**src/rtl/wb_pipe_select_pkg.sv**
```systemverilog
// Write-back select package: default widths and write-back source encodings.
// Latency: n/a (constants only).
// Backpressure: n/a.
// Contents: default DATA_W/REG_AW/NUM_SRC/SEL_W and the WB_SEL_* source codes.
package wb_pipe_select_pkg;

  localparam int WB_DATA_W  = 16;
  localparam int WB_REG_AW  = 4;
  localparam int WB_NUM_SRC = 4;
  localparam int WB_SEL_W   = 3;

  // Source codes as packed by the memory stage; all-ones is the NOP code.
  localparam logic [WB_SEL_W-1:0] WB_SEL_ALU = 3'd0;
  localparam logic [WB_SEL_W-1:0] WB_SEL_MEM = 3'd1;
  localparam logic [WB_SEL_W-1:0] WB_SEL_PC  = 3'd2;
  localparam logic [WB_SEL_W-1:0] WB_SEL_IH  = 3'd3;
  localparam logic [WB_SEL_W-1:0] WB_SEL_NOP = {WB_SEL_W{1'b1}};

endpackage

```
**src/rtl/wb_src_mux.sv**
```systemverilog
// Purely combinational NUM_SRC:1 mux over a packed source bus.
// Latency: 0 cycles.
// Backpressure: none.
// Ports: i_src_data (packed, source 0 in LSBs), i_sel (index),
//        o_data (selected word, 0 when out of range), o_out_of_range (i_sel >= NUM_SRC).
module wb_src_mux #(
  parameter int DATA_W  = 16,
  parameter int NUM_SRC = 4,
  parameter int SEL_W   = 3
) (
  input  logic [NUM_SRC*DATA_W-1:0] i_src_data,
  input  logic [SEL_W-1:0]          i_sel,
  output logic [DATA_W-1:0]         o_data,
  output logic                      o_out_of_range
);

  localparam logic [SEL_W-1:0] LAST_SRC = SEL_W'(NUM_SRC - 1);

  always_comb begin
    o_data = '0;
    for (int i = 0; i < NUM_SRC; i++) begin
      if (i_sel == SEL_W'(i)) begin
        o_data = i_src_data[i*DATA_W +: DATA_W];
      end
    end
  end

  assign o_out_of_range = (i_sel > LAST_SRC);

endmodule

```
**src/rtl/wb_pipe_select.sv**
```systemverilog
// MEM/WB pipeline register with write-back source select, sticky illegal-select flag and bypass lookup.
// Latency: 1 cycle from inputs to wb_* outputs; forwarding outputs are combinational from registered state.
// Backpressure: stall holds every registered output; flush squashes the incoming instruction (flush wins).
// Ports: clk/rst (sync, active-high); stall, flush, in_valid, src_data, wb_sel, wb_en_in, wb_addr_in in;
//        wb_data, wb_addr, wb_we, wb_valid, sel_err out; fwd_a/b_addr in, fwd_a/b_hit and fwd_data out.
module wb_pipe_select
  import wb_pipe_select_pkg::*;
#(
  parameter int DATA_W  = WB_DATA_W,
  parameter int REG_AW  = WB_REG_AW,
  parameter int NUM_SRC = WB_NUM_SRC,
  parameter int SEL_W   = WB_SEL_W
) (
  input  logic                      clk,
  input  logic                      rst,
  input  logic                      stall,
  input  logic                      flush,
  input  logic                      in_valid,
  input  logic [NUM_SRC*DATA_W-1:0] src_data,
  input  logic [SEL_W-1:0]          wb_sel,
  input  logic                      wb_en_in,
  input  logic [REG_AW-1:0]         wb_addr_in,
  output logic [DATA_W-1:0]         wb_data,
  output logic [REG_AW-1:0]         wb_addr,
  output logic                      wb_we,
  output logic                      wb_valid,
  output logic                      sel_err,
  input  logic [REG_AW-1:0]         fwd_a_addr,
  input  logic [REG_AW-1:0]         fwd_b_addr,
  output logic                      fwd_a_hit,
  output logic                      fwd_b_hit,
  output logic [DATA_W-1:0]         fwd_data
);

  // The all-ones code is reserved for NOP, so every real source must sit below it.
  if (NUM_SRC >= (1 << SEL_W)) begin : g_bad_cfg
    $error("wb_pipe_select: NUM_SRC must be < 2**SEL_W");
  end

  logic [DATA_W-1:0] w_mux_data;
  logic              w_sel_oor;
  logic              w_sel_nop;
  logic              w_sel_illegal;

  logic [DATA_W-1:0] r_data;
  logic [REG_AW-1:0] r_addr;
  logic              r_we;
  logic              r_valid;
  logic              r_err;

  wb_src_mux #(
    .DATA_W  (DATA_W),
    .NUM_SRC (NUM_SRC),
    .SEL_W   (SEL_W)
  ) u_src_mux (
    .i_src_data     (src_data),
    .i_sel          (wb_sel),
    .o_data         (w_mux_data),
    .o_out_of_range (w_sel_oor)
  );

  assign w_sel_nop     = (wb_sel == {SEL_W{1'b1}});
  assign w_sel_illegal = w_sel_oor & ~w_sel_nop;

  always_ff @(posedge clk) begin
    if (rst) begin
      r_data  <= '0;
      r_addr  <= '0;
      r_we    <= 1'b0;
      r_valid <= 1'b0;
      r_err   <= 1'b0;
    end else if (flush) begin
      // Squash takes priority over stall; data/addr keep their last values.
      r_we    <= 1'b0;
      r_valid <= 1'b0;
    end else if (!stall) begin
      if (!in_valid) begin
        r_we    <= 1'b0;
        r_valid <= 1'b0;
      end else if (!w_sel_oor) begin
        r_data  <= w_mux_data;
        r_addr  <= wb_addr_in;
        r_we    <= wb_en_in;
        r_valid <= 1'b1;
      end else begin
        // NOP and illegal selects both occupy the stage without writing.
        r_we    <= 1'b0;
        r_valid <= 1'b1;
        if (w_sel_illegal) begin
          r_err <= 1'b1;
        end
      end
    end
  end

  assign wb_data  = r_data;
  assign wb_addr  = r_addr;
  assign wb_we    = r_we;
  assign wb_valid = r_valid;
  assign sel_err  = r_err;

  // r0 is deliberately not special-cased; the decoder never enables writes to it.
  assign fwd_a_hit = r_we & (fwd_a_addr == r_addr);
  assign fwd_b_hit = r_we & (fwd_b_addr == r_addr);
  assign fwd_data  = r_data;

endmodule
```
**config.mk**
```make
export PLATFORM = ihp-sg13g2
export DESIGN_NAME = wb_pipe_select
export DESIGN_NICKNAME = d
export VERILOG_FILES = /design/src/rtl/wb_pipe_select_pkg.sv /design/src/rtl/wb_src_mux.sv /design/src/rtl/wb_pipe_select.sv
export SDC_FILE = /design/constraint.sdc
export NUM_CORES = 1
export LEC_CHECK = 0
export CAP_MARGIN = 20
export CORE_MARGIN = 22
export CORE_UTILIZATION = 59
export CTS_BUF_LIST = sg13g2_buf_4 sg13g2_buf_8
export DETAILED_ROUTE_END_ITERATION = 7
export DONT_BUFFER_PORTS = 1
export GPL_TIMING_DRIVEN = 0
export PLACE_DENSITY = 0.79
export SLEW_MARGIN = 20
export SYNTH_ARGS = -nofsm -noshare
export SYNTH_HDL_FRONTEND = slang
export SYNTH_HIERARCHICAL = 1
export SYNTH_SLANG_ARGS = --single-unit
```
**constraint.sdc**
```tcl
create_clock -name clk -period 0.9 [get_ports clk]
set_input_delay 0.18 -clock clk [delete_from_list [all_inputs] [get_ports clk]]
set_output_delay 0.18 -clock clk [all_outputs]
set_load 0.05 [all_outputs]
```
# Yosys cells after proc, flatten, opt, wreduce, memory -nomap -nowiden
# Cells that the tools add are included.
dict set report totals {
  reg_bits 23
  elab_cells 30
}
dict set report op_classes {
  order_cmp 1
  n_eq_ne 6
  n_mux 7
  bitwise 7
  reduce_logical 4
}
# op n
set ops {}
lappend ops {{16-bit two-way mux} 4}
lappend ops {{4-bit equality test} 2}
lappend ops {{3-bit by 2-bit equality test with 1-bit output, second input constant} 2}
lappend ops {{5-bit AND reduction} 1}
lappend ops {{1-bit NOT} 4}
lappend ops {{4-bit AND reduction} 1}
lappend ops {{1-bit AND} 3}
lappend ops {{3-bit by 1-bit equality test with 1-bit output, second input constant} 1}
lappend ops {{3-bit equality test, second input constant} 1}
lappend ops {{3-bit by 2-bit greater-than comparator with 1-bit output, second input constant} 1}
lappend ops {{3-bit logical NOT} 1}
lappend ops {{1-bit two-way mux} 3}
lappend ops {{2-bit OR reduction} 1}

# Logic depth before layout (Yosys ltp)
# Gate-level depths: netlist of run 1.
dict set report logic_depth {
  ltp_word 5
  mapped_depth 6
}

# Cells and area by module
# The synthesis of run 1 kept the hierarchy.
# module n_inst cells_per_inst area_per_inst_um2 seq_area_each_um2
set modules_own_cells {}
lappend modules_own_cells {wb_pipe_select 1 136 2219.0 1126.7}
lappend modules_own_cells {wb_src_mux 1 38 907.2 0.0}

# Worst setup path after synthesis of run 1
# Ideal clock, no wire load.
dict set report synth_timing {
  path_type {register to output}
  startpoint {register r_addr[2], in the netlist wb_addr[2]}
  endpoint {output fwd_a_hit}
  arrival_time_ps 1211
  t_required_ps 720
  path_slack_ps -491
  stages_incl_launch_ff 4
  n_path_buf 0
  path_cell_list {dfrbpq_1 xnor2_1 nand2_1 nor4_1}
}
dict set report synth_via {
  elab_chain_len 2
}
# item line
set synth_lines {}
lappend synth_lines {{start: declaration} wb_pipe_select.sv:46} ;# logic [REG_AW-1:0] r_addr;
lappend synth_lines {{start signal: assignment} wb_pipe_select.sv:82} ;# r_addr <= wb_addr_in;
lappend synth_lines {{4-bit equality test} wb_pipe_select.sv:103} ;# assign fwd_a_hit = r_we & (fwd_a_addr == r_addr);
lappend synth_lines {{1-bit AND} wb_pipe_select.sv:103}
lappend synth_lines {{end: declaration} wb_pipe_select.sv:30} ;# output logic fwd_a_hit,
# No other way between the ends.

# Worst setup path in the final report of run 1
# Ends and elaborated chain as after synthesis.

==> results by group, run 1 <==
Routing
  – Post-DR wirelength/cell: 38.11 um
  – Starting DRC count in detailed routing: 61
  – Number of detailed-route iterations in the first pass: 4
  – DRC: 0
  – ANT nets after route: 0
  – Vias per inst: 6.286
  – Via count: 1,364
  – Wire length reported by the detailed router: 8270 um

Synthesis
  – Post-synthesis sequential area ratio: 36.04%
  – Cell types occupying the most area after synthesis: sg13g2_dfrbpq_1 36%, sg13g2_mux4_1 20%, sg13g2_a21oi_1 6.1%
  – Synth Register Bits: 23
  – Post-synthesis cell type count: 22
  – Cell count after synthesis: 174
  – Synth warn: 4
  – Top-area cell type share of the netlist area: 36.04%
  – Mean post-synth cell area: 17.97 sq um
  – Post-synthesis instance area: 3126 sq um
  – Top cell type by total area after synthesis: sg13g2_dfrbpq_1

Placement
  – Number of port buffers: 0
  – Estimated wirelength of the detail-placed design: 7259 um
  – Placer's final routability congestion estimate: 0.7069

Power and ir drop
  – Internal portion of total power: 1.813 mW
  – Design Power: 2.219 mW
  – Worst vdd rail ir drop: 3.377 mV
  – Net switching power: 0.4055 mW
  – Leakage power of the design: 125.5 nW
  – Part of the total power dissipated in sequential elements: 65.1%
  – Fraction of power consumed by the clock network: 19.7%
  – Cell Pwr Density: 621.8 nW/um^2
  – Portion of total power attributed to combinational logic: 15.2%
  – Switching power share of the total: 18.27%

Setup path
  – Startpoint class of the critical path: flop
  – WS Path Type: flop to output pin
  – Crit-path leading delay family: simple AND/OR/NAND/NOR gates
  – Cells along the critical path: xnor2_1 -> nand2_1 -> nor4_2
  – Data required time at the worst endpoint: 720 ps
  – Critical Path AT: 1130 ps
  – Number of buffers and inverters on the critical path: 0
  – Crit. End Element: output pin
  – Maximum fanout count along the critical path: 4
  – Slowest library cell on the worst path: sg13g2_nor4_2
  – Max incr delay on CP: 440 ps

STA
  – Peak clock frequency supported by timing: 764.7 MHz
  – Worst Slack Setup Final: -407.7 ps
  – Unrepaired setup endpoints after global routing: true
  – Transition time at the pin with the least slew margin: 503.3 ps
  – Final hold viol count: 0
  – Finish-stage setup viols: 2
  – Max Transition Viols Final: 0
  – Max_slew headroom: 79.93%
  – Period utilization: 145.3%
  – Min Tclk post-route: 1308 ps
  – Worst clock skew: 0 ps
  – Number of max-fanout violations in the final report: 0

Flow run
  – Max-cap check violation count: 0

Outcome
  – Outcome: complete, but fails checks
  – Failing checks: negative setup slack

GRT
  – Antenna violations before repair: 0
  – Global-route wire length before repair: 11,920 um
  – Largest net degree at the start of global routing: 10
  – Overflow after GRT: 0
  – Number of global-route vias before repair: 1,463
  – Global router's overall resource usage: 8.330%

Die
  – X dimension of the die: 116.8 um
  – Effective utilization at floorplan: 60.06%
  – Number of I/O pins: 126
  – Num rows: 19
  – Die ar.: 13,640 sq um
  – Chip height: 116.8 um
  – Core area: 5206 sq um
  – Tapcells inserted: 0

Clock network
  – TritonCTS clock tree: built
  – Num CTS Buffers: 5
  – Number of clock sinks: 23
  – CTS root buf: sg13g2_buf_4
  – H-tree Lvls: 2
  – Clock slew at reported path FFs: 40 ps
  – Bufs on Longest Clock Path: 2
  – Insertion delay to the later sink of the worst-skew pair: 190 ps

Cells and area
  – Number of fill cells: 250
  – Count of inserted antenna diode cells: 0
  – Synthesis-to-finish area growth: 14.16%
  – Fraction of the core area covered by cells at the end of the flow: 68.56%
  – Fraction of final layout cells with drive strength greater than 1: 27.19%
  – NumNets Final: 301
  – Most frequent cells in the layout: 23 x sg13g2_tiehi, 21 x sg13g2_nand3_1, 21 x sg13g2_buf_2, 21 x sg13g2_o21ai_1, 21 x sg13g2_a21oi_1
  – Most common cell after layout, fill and taps aside: sg13g2_tiehi

Min path
  – Class of the most critical hold timing path: input port to flop
-- final timing paths --
kind | end | startpoint | slack (ps) | cells past startpoint
worst max-delay path | fwd_a_hit | wb_addr[2]$_SDFFE_PP0P_ | -410 | 3
worst min-delay path | sel_err$_SDFFE_PP0P_ | rst | 60 | 1
worst max register to register | wb_we$_SDFFE_PP0N_ | wb_we$_SDFFE_PP0N_ | 230 | 2
worst min register to register | fwd_data[11]$_SDFFE_PP0P_ | fwd_data[11]$_SDFFE_PP0P_ | 410 | 2
-- through the flow --
stage                     worst slack [ps]  setup TNS, ps  hold WS [ps]  cells  cell area, sq um
final                               -407.7         -779.3         58.56    217              3569
after global routing                -469.2         -903.8         42.88    217              3569
after CTS                           -422.3         -894.1         72.40    217              3567
after detailed placement            -336.1          -4056         275.9    209              3409
after global placement              -209.5         -442.8         258.7    196              3315
after floorplan                     -154.6         -290.3         253.8    196              3315
-- power groups by stage --
stage,Sequential (mW),Combinational (mW),Clock (mW)
2_1_floorplan,1.45,0.281,0
3_3_place_gp,1.46,0.306,0
3_5_place_dp,1.46,0.327,0
4_1_cts,1.44,0.332,0.446
5_1_grt,1.44,0.357,0.490
6_report,1.44,0.337,0.438
-- area by class of cell --
cell class	instances	area, sq um	share of cell area [%]
Multi-Input combinational cell	117	1598	44.79
Sequential cell	23	1163	32.59
Buffer	32	442.7	12.40
Tie cell	23	166.9	4.677
Timing Repair Buffer	13	103.4	2.898
Clock buffer	5	72.58	2.034
Clock inverter	3	16.33	0.4576
Inverter	1	5.443	0.1525
-- Yosys cell counts --
library cell     instances
sg13g2_dfrbpq_1         23
sg13g2_a21oi_1          21
sg13g2_nand3_1          21
sg13g2_o21ai_1          21
sg13g2_buf_1            20
sg13g2_nor2b_1          19
sg13g2_mux4_1           16
sg13g2_buf_8             6
sg13g2_xor2_1            6
sg13g2_buf_2             4
sg13g2_buf_16            2
sg13g2_nand2_1           2
sg13g2_nor2_1            2
sg13g2_nor4_1            2
sg13g2_xnor2_1           2
sg13g2_a22oi_1           1
sg13g2_inv_1             1
sg13g2_nand2b_1          1
sg13g2_nand4_1           1
sg13g2_nor2b_2           1
sg13g2_or2_1             1
sg13g2_tiehi             1
-- registers in the layout, summed over array words and instances, names as in the netlist --
| register | flops |
|---|---|
| wb_valid | 1 |
| wb_addr | 4 |
| wb_we | 1 |
| sel_err | 1 |
| fwd_data | 16 |
-- cell families (layout without fill, tap and decap cells) --
kind of cell           Yosys count  count (layout)  share of synthesized area, %
AO/OA/AOI/OAI                   43              43                         12.54
XOR/XNOR                         8               8                         3.714
buffers and inverters           33              54                         13.41
flip-flops                      23              23                         36.04
multiplexers                    16              16                         19.50
other                            1              23                        0.2322
AND/OR/NAND/NOR                 50              50                         14.57
-- metal layers --
metal	part of all wire [%]	track usage (%)	vias to the layer above	wire (um)
Metal1	-	-	717	-
Metal2	50	20.21	622	4128
Metal5	0	0	-	0
Metal4	2.4	0.4522	0	199
Metal3	48	13.54	25	3942
-- repair_timing --
action                     4_1_cts  5_1_grt
setup buffers                    0        0
gates resized for setup         35        1
setup endpoints to repair       28        3
hold buffers                     0        0
pin swaps                        1        1
cloned                           0        0
Power figures use the tool's default switching activity.
==> inputs of run 2 (changes only) <==
--- a/config.mk
+++ b/config.mk
@@ -6,6 +6,7 @@
 export NUM_CORES = 1
 export LEC_CHECK = 0
 export CAP_MARGIN = 20
+export CORE_ASPECT_RATIO = 0.9
 export CORE_MARGIN = 22
 export CORE_UTILIZATION = 59
 export CTS_BUF_LIST = sg13g2_buf_4 sg13g2_buf_8
==> run 2 against run 1 <==
  * The flow still finishes with violations (negative setup slack)
  * Worst setup slack lost 13 ps
  * Flip-flop and latch count stayed put
  * Die area about the same
  * Register-to-register slack barely moved
  * Critical path depth unchanged
  * Global-route usage shrank 0.29 points
  * Clock power about the same
  * Combinational power increased by 1%
  * Critical path type unchanged
  * Largest power group unchanged
==> results by group, run 2 (synthesis results as in run 1) <==
STA
  – Period utilization: 146.7% (+1.4 points)
  – Worst clock skew: 0 ps (unchanged)
  – Min Tclk post-route: 1320 ps (+12.77 ps)
  – Number of max-fanout violations in the final report: 0 (unchanged)
  – Unrepaired setup endpoints after global routing: true
  – Transition time at the pin with the least slew margin: 513.8 ps (+10.50 ps)
  – Max_slew headroom: 79.51% (-0.42 points)
  – Peak clock frequency supported by timing: 757.3 MHz (-0.97%)
  – Worst Slack Setup Final: -420.5 ps (-12.77 ps)
  – Final hold viol count: 0 (unchanged)
  – Max Transition Viols Final: 0 (unchanged)
  – Finish-stage setup viols: 3 (+1)
  – Total Neg Setup Slack: -841.6 ps (-62.24 ps)

Power and ir drop
  – Fraction of power consumed by the clock network: 19.8% (about the same)
  – Cell Pwr Density: 621.5 nW/um^2 (about the same)
  – Net switching power: 0.4088 mW (+0.82%)
  – Leakage power of the design: 122.7 nW (-2.2%)
  – Switching power share of the total: 18.37% (+0.10 points)
  – Worst vdd rail ir drop: 4.760 mV (+41%)
  – Part of the total power dissipated in sequential elements: 64.9% (-0.2 points)
  – Portion of total power attributed to combinational logic: 15.3% (about the same)
  – Internal portion of total power: 1.816 mW (+0.15%)

Cells and area
  – Filler-free cell count of the finished design: 217 (unchanged)
  – Fraction of the core area covered by cells at the end of the flow: 68.94% (+0.38 points)
  – Final design area excluding fillers: 3580 sq um (+0.31%)
  – Sequential cell area in the final layout: 1161 sq um (-0.16%)
  – NumNets Final: 301 (unchanged)
  – Number of flip-flops in the largest register: 16 (unchanged)
  – Most frequent cells in the layout: 23 x sg13g2_tiehi, 21 x sg13g2_nand3_1, 21 x sg13g2_buf_2, 21 x sg13g2_o21ai_1, 21 x sg13g2_a21oi_1
  – Count of inserted antenna diode cells: 0 (unchanged)
  – Footprint of the multi-input gates: 1602 sq um (+0.23%)
  – Number of fill cells: 258 (+3.2%)
  – Most common cell after layout, fill and taps aside: sg13g2_tiehi
  – Synthesis-to-finish area growth: 14.51%
  – Fraction of final layout cells with drive strength greater than 1: 27.19% (unchanged)

Setup path
  – Maximum fanout count along the critical path: 4 (unchanged)
  – Startpoint class of the critical path: flop
  – Crit-path leading delay family: simple AND/OR/NAND/NOR gates
  – Crit. End Element: output pin
  – First element of the critical path: wb_addr[2]$_SDFFE_PP0P_
  – Number of buffers and inverters on the critical path: 0 (unchanged)
  – Critical Path AT: 1140 ps (about the same)
  – Worst setup slack for register-to-register paths: 220 ps (about the same)
  – Max incr delay on CP: 450 ps (about the same)
  – Cell count of the worst reg-to-reg path: 2 (unchanged)
  – Cells along the critical path: xnor2_1 -> nand2_1 -> nor4_2
  – Startpoint of the most critical register-to-register path: fwd_data[4]$_SDFFE_PP0P_
  – Data required time at the worst endpoint: 720 ps (about the same)
  – Worst reg2reg endpoint: fwd_data[4]$_SDFFE_PP0P_
  – WS Path Type: flop to output pin
  – Slowest library cell on the worst path: sg13g2_nor4_2

Placement
  – Total instance count after detailed placement: 207 (-0.96%)
  – Estimated wirelength of the detail-placed design: 7248 um (-0.15%)
  – Total placed instance area: 3395 sq um (-0.43%)
  – Placer's final routability congestion estimate: 0.6901 (-2.4%)
  – Number of port buffers: 0 (unchanged)

Outcome
  – Failing checks: negative setup slack
  – Outcome: complete, but fails checks

Die
  – Tapcells inserted: 0 (unchanged)
  – Num rows: 18 (-1)
  – Core area: 5193 sq um (-0.24%)
  – Number of I/O pins: 126 (unchanged)
  – Chip height: 113.1 um (-3.2%)
  – X dimension of the die: 120.7 um (+3.4%)
  – Effective utilization at floorplan: 60.20% (+0.15 points)
  – Die ar.: 13,650 sq um (about the same)

Clock network
  – Clock slew at reported path FFs: 40 ps (about the same)
  – H-tree Lvls: 2 (unchanged)
  – Num CTS Buffers: 5 (unchanged)
  – Insertion delay to the later sink of the worst-skew pair: 190 ps (about the same)
  – TritonCTS clock tree: built
  – Number of clock sinks: 23 (unchanged)
  – CTS root buf: sg13g2_buf_4
  – Bufs on Longest Clock Path: 2 (unchanged)
  – Postcts setup bufs: 0 (unchanged)

GRT
  – Global-route wire length before repair: 11,330 um (-5.0%)
  – Overflow after GRT: 0 (unchanged)
  – Global router's overall resource usage: 8.037% (-0.29 points)
  – Number of global-route vias before repair: 1,433 (-2.1%)
  – Antenna violations before repair: 0 (unchanged)
  – Largest net degree at the start of global routing: 11 (+1)

Min path
  – Class of the most critical hold timing path: input port to flop
  – Startpoint of the most critical hold path: rst
  – Endpoint of the worst hold path: sel_err$_SDFFE_PP0P_
  – Depth of the worst hold-timing path: 1 (unchanged)

Routing
  – DRC: 0 (unchanged)
  – Via count: 1,368 (+0.29%)
  – Wire length reported by the detailed router: 8220 um (-0.60%)
  – Starting DRC count in detailed routing: 64 (+4.9%)
  – Vias per inst: 6.304 (+0.29%)
  – Post-DR wirelength/cell: 37.88 um (-0.60%)
  – ANT nets after route: 0 (unchanged)
  – Number of detailed-route iterations in the first pass: 4 (unchanged)

Flow run
  – Max-cap check violation count: 0 (unchanged)
[run 2: repair_timing]
item	4_1_cts	5_1_grt
endpoints found under the setup margin	25	18
resized for setup	32	5
hold buffers	0	0
pin swaps	1	1
hold endpoints to repair	0	0
[run 2: worst register-to-register path: cells and delay by family (launching register included)]
kind,cells,stage delay [ps]
AO/OA/AOI/OAI,2,210
flip-flops,1,350
[run 2: power groups by stage]
stage,sequential [mW],clock [mW],combinational (mW)
2_1_floorplan,1.45,0,0.281
6_report,1.44,0.441,0.341
5_1_grt,1.44,0.483,0.361
3_5_place_dp,1.46,0,0.326
3_3_place_gp,1.46,0,0.306
4_1_cts,1.44,0.454,0.330
[run 2: worst max-delay path by stage]
stage | endpoint | slack (ps) | depth (start not counted)
finish | fwd_a_hit | -420 | 3
global placement | fwd_b_hit | -210 | 3
global route | fwd_a_hit | -480 | 3
floorplan | fwd_b_hit | -150 | 3
detailed placement | fwd_data[12]$_SDFFE_PP0P_ | -340 | 7
CTS | fwd_a_hit | -430 | 3
[run 2: per-layer routing]
layer | track usage, % | routed length (um) | up-vias | share of wire, %
Metal1 | - | - | 709 | -
Metal2 | 18.32 | 3985 | 636 | 48
Metal3 | 14.28 | 4157 | 23 | 51
Metal4 | 0 | 77 | 0 | 0.94
Metal5 | 0 | 0 | - | 0
[run 2: per-stage QoR]
stage	worst slack [ps]	hold slack, ps	total power, mW
4_1_cts	-434.3	63.26	2.228
2_1_floorplan	-154.6	253.8	1.733
5_1_grt	-476.1	59.18	2.288
6_report	-420.5	70.64	2.225
3_5_place_dp	-337.6	264.8	1.783
3_3_place_gp	-208.9	256.3	1.762
[run 2: layout make-up]
class	count	area share (%)
Multi-Input combinational cell	117	44.75
Sequential cell	23	32.44
Buffer	32	12.37
Tie cell	23	4.663
Timing Repair Buffer	13	3.142
Clock buffer	5	2.027
Clock inverter	3	0.4562
Inverter	1	0.1521
==> inputs of run 3 (changes only) <==
==> constraint.sdc (replaced) <==
create_clock -name clk -period 1.1 [get_ports clk]
set_input_delay 0.22 -clock clk [delete_from_list [all_inputs] [get_ports clk]]
set_output_delay 0.22 -clock clk [all_outputs]
set_load 0.05 [all_outputs]
==> run 3 against run 2 <==
  * Clock skew stayed put
  * Count of clock-buffer cells in the layout stayed put
  * Worst hold slack better by 40 ps
  * Sequential share of layout area hardly changed
  * Register-to-register slack better by 200 ps
  * Sequential power is 18% lower
  * Core utilization is 1.5 points lower
  * Largest power group unchanged
  * The flow still finishes with violations (negative setup slack)
  * Non-clock buffer count stayed put
  * Critical endpoint unchanged
==> results by group, run 3 (synthesis results as in run 1) <==
STA
  – Period utilization: 120.4%
  – Worst Slack Setup Final: -224.5 ps (+196.0 ps)
  – Finish-stage setup viols: 2 (-1)
  – Min Tclk post-route: 1324 ps
  – Peak clock frequency supported by timing: 755.0 MHz
  – Transition time at the pin with the least slew margin: 513.9 ps (+0.08595 ps)
  – Worst Hold Slack: 111.0 ps (+40.35 ps)
  – Worst clock skew: 0 ps (unchanged)
  – Final hold viol count: 0 (unchanged)
  – Max_slew headroom: 79.51% (about the same)
  – Max Transition Viols Final: 0 (unchanged)
  – Number of max-fanout violations in the final report: 0 (unchanged)
  – Unrepaired setup endpoints after global routing: true
  – Total Neg Setup Slack: -427.0 ps (+414.6 ps)

Die
  – Chip height: 113.1 um (unchanged)
  – Die ar.: 13,650 sq um (unchanged)
  – Tapcells inserted: 0 (unchanged)
  – Num rows: 18 (unchanged)
  – X dimension of the die: 120.7 um (unchanged)
  – Number of I/O pins: 126 (unchanged)
  – Core area: 5193 sq um (unchanged)
  – Effective utilization at floorplan: 60.20% (unchanged)

Clock network
  – Number of buffers inserted for hold repair after clock tree synthesis: 0 (unchanged)
  – H-tree Lvls: 2 (unchanged)
  – TritonCTS clock tree: built
  – Number of clock sinks: 23 (unchanged)
  – Bufs on Longest Clock Path: 2 (unchanged)
  – Clock slew at reported path FFs: 40 ps (about the same)
  – Num CTS Buffers: 5 (unchanged)
  – CTS root buf: sg13g2_buf_4
  – Insertion delay to the later sink of the worst-skew pair: 190 ps (about the same)

Cells and area
  – Sequential cell area in the final layout: 1134 sq um (-2.3%)
  – NumNets Final: 301 (unchanged)
  – Number of flip-flops in the largest register: 16 (unchanged)
  – Fraction of the core area covered by cells at the end of the flow: 67.40% (-1.5 points)
  – Fraction of final layout cells with drive strength greater than 1: 11.52% (-16 points)
  – Count of inserted antenna diode cells: 0 (unchanged)
  – Synthesis-to-finish area growth: 11.96%
  – Most frequent cells in the layout: 32 x sg13g2_buf_1, 23 x sg13g2_tiehi, 21 x sg13g2_nand3_1, 21 x sg13g2_o21ai_1, 21 x sg13g2_a21oi_1
  – Number of fill cells: 262 (+1.6%)
  – Footprint of the multi-input gates: 1595 sq um (-0.45%)
  – Most common cell after layout, fill and taps aside: sg13g2_buf_1

Power and ir drop
  – Leakage power of the design: 124.9 nW (+1.8%)
  – Part of the total power dissipated in sequential elements: 65.0% (about the same)
  – Worst vdd rail ir drop: 2.463 mV (-48%)
  – Net switching power: 0.3347 mW (-18%)
  – Internal portion of total power: 1.476 mW (-19%)
  – Portion of total power attributed to combinational logic: 15.0% (-0.3 points)
  – Fraction of power consumed by the clock network: 20.0% (+0.2 points)
  – Cell Pwr Density: 517.5 nW/um^2 (-17%)
  – Switching power share of the total: 18.48% (+0.10 points)
  – Design Power: 1.811 mW (-19%)

Placement
  – Number of port buffers: 0 (unchanged)
  – Worst slack at placement: -162.8 ps (+174.8 ps)
  – Placer's final routability congestion estimate: 0.7062 (+2.3%)
  – Estimated wirelength of the detail-placed design: 7334 um (+1.2%)

Outcome
  – Outcome: complete, but fails checks
  – Failing checks: negative setup slack

GRT
  – Number of global-route vias before repair: 1,445 (+0.84%)
  – Largest net degree at the start of global routing: 10 (-1)
  – Overflow after GRT: 0 (unchanged)
  – Global-route wire length before repair: 11,670 um (+3.1%)
  – Antenna violations before repair: 0 (unchanged)
  – Global router's overall resource usage: 8.237% (+0.20 points)

Routing
  – Post-DR wirelength/cell: 37.79 um (-0.24%)
  – Wire length reported by the detailed router: 8200 um (-0.24%)
  – DRC: 0 (unchanged)
  – Via count: 1,354 (-1.0%)
  – Starting DRC count in detailed routing: 75 (+17%)
  – Vias per inst: 6.240 (-1.0%)
  – Number of detailed-route iterations in the first pass: 4 (unchanged)
  – ANT nets after route: 0 (unchanged)

Setup path
  – Critical Path AT: 1100 ps (-40 ps)
  – Data required time at the worst endpoint: 880 ps (+160 ps)
  – First element of the critical path: wb_addr[2]$_SDFFE_PP0P_
  – Maximum fanout count along the critical path: 4 (unchanged)
  – Cell count of the worst reg-to-reg path: 2 (unchanged)
  – Startpoint of the most critical register-to-register path: wb_valid$_SDFFE_PP0N_
  – Startpoint class of the critical path: flop
  – Crit. End Element: output pin
  – WS Path Type: flop to output pin

Flow run
  – Max-cap check violation count: 0 (unchanged)

Min path
  – Depth of the worst hold-timing path: 1 (unchanged)
  – Class of the most critical hold timing path: input port to flop
  – Startpoint of the most critical hold path: rst
==> run 3: cell count changes in the layout (fill, tap and decap cells not counted) <==
cell,delta
sg13g2_nor2b_2,-1
sg13g2_nor2b_1,+1
sg13g2_buf_8,-1
sg13g2_nor2_1,+1
sg13g2_dfrbpq_1,+15
sg13g2_buf_2,-16
sg13g2_nor2_2,-1
sg13g2_dfrbpq_2,-15
sg13g2_buf_1,+17
==> run 3: power groups by stage <==
stage / sequential [mW] / clock [mW] / combinational, mW
global placement: 1.19 / 0 / 0.251
CTS: 1.18 / 0.370 / 0.270
detailed placement: 1.19 / 0 / 0.269
floorplan: 1.19 / 0 / 0.230
finish: 1.18 / 0.362 / 0.273
global route: 1.18 / 0.395 / 0.290
==> run 3: repair_timing <==
item / 4_1_cts / 5_1_grt
setup endpoints to repair: 2 / 6
setup buffers: 0 / 0
resized for setup: 0 / 1
pin swaps: 4 / 0
hold endpoints to repair: 0 / 0
==> run 3: layer usage <==
| layer | wire, um | vias up | track usage, % |
|---|---|---|---|
| Metal5 | 0 | - | 0 |
| Metal4 | 241 | 0 | 0.3929 |
| Metal3 | 4002 | 28 | 14.07 |
| Metal2 | 3956 | 614 | 19.14 |
| Metal1 | - | 712 | - |
==> run 3: cell type report <==
cell class,instances,share of cell area [%]
clock buffer,5,2.074
tie,23,4.769
sequential,23,32.40
clock inverter,3,0.4666
buffer,32,11.82
timing repair buffer,13,2.748
multi-input combinational,117,45.57
inverter,1,0.1555
==> run 3: metrics by stage <==
stage | cell area (sq um) | instances
after detailed placement | 3409 | 209
after floorplan | 3315 | 196
final | 3500 | 217
after global placement | 3315 | 196
after CTS | 3498 | 217
after global routing | 3500 | 217
==> run 3: final timing paths <==
path	endpoint	slack (ps)
max	fwd_a_hit	-220
min	sel_err$_SDFFE_PP0P_	110
max reg2reg	wb_valid$_SDFFE_PP0N_	420
min reg2reg	wb_addr[2]$_SDFFE_PP0P_	430
==> run 3: worst max-delay path, cell delays in order (launching register included) <==
cell             delay [ps]
sg13g2_dfrbpq_2         290
sg13g2_xnor2_1          120
sg13g2_nand2_1           80
sg13g2_nor4_2           420
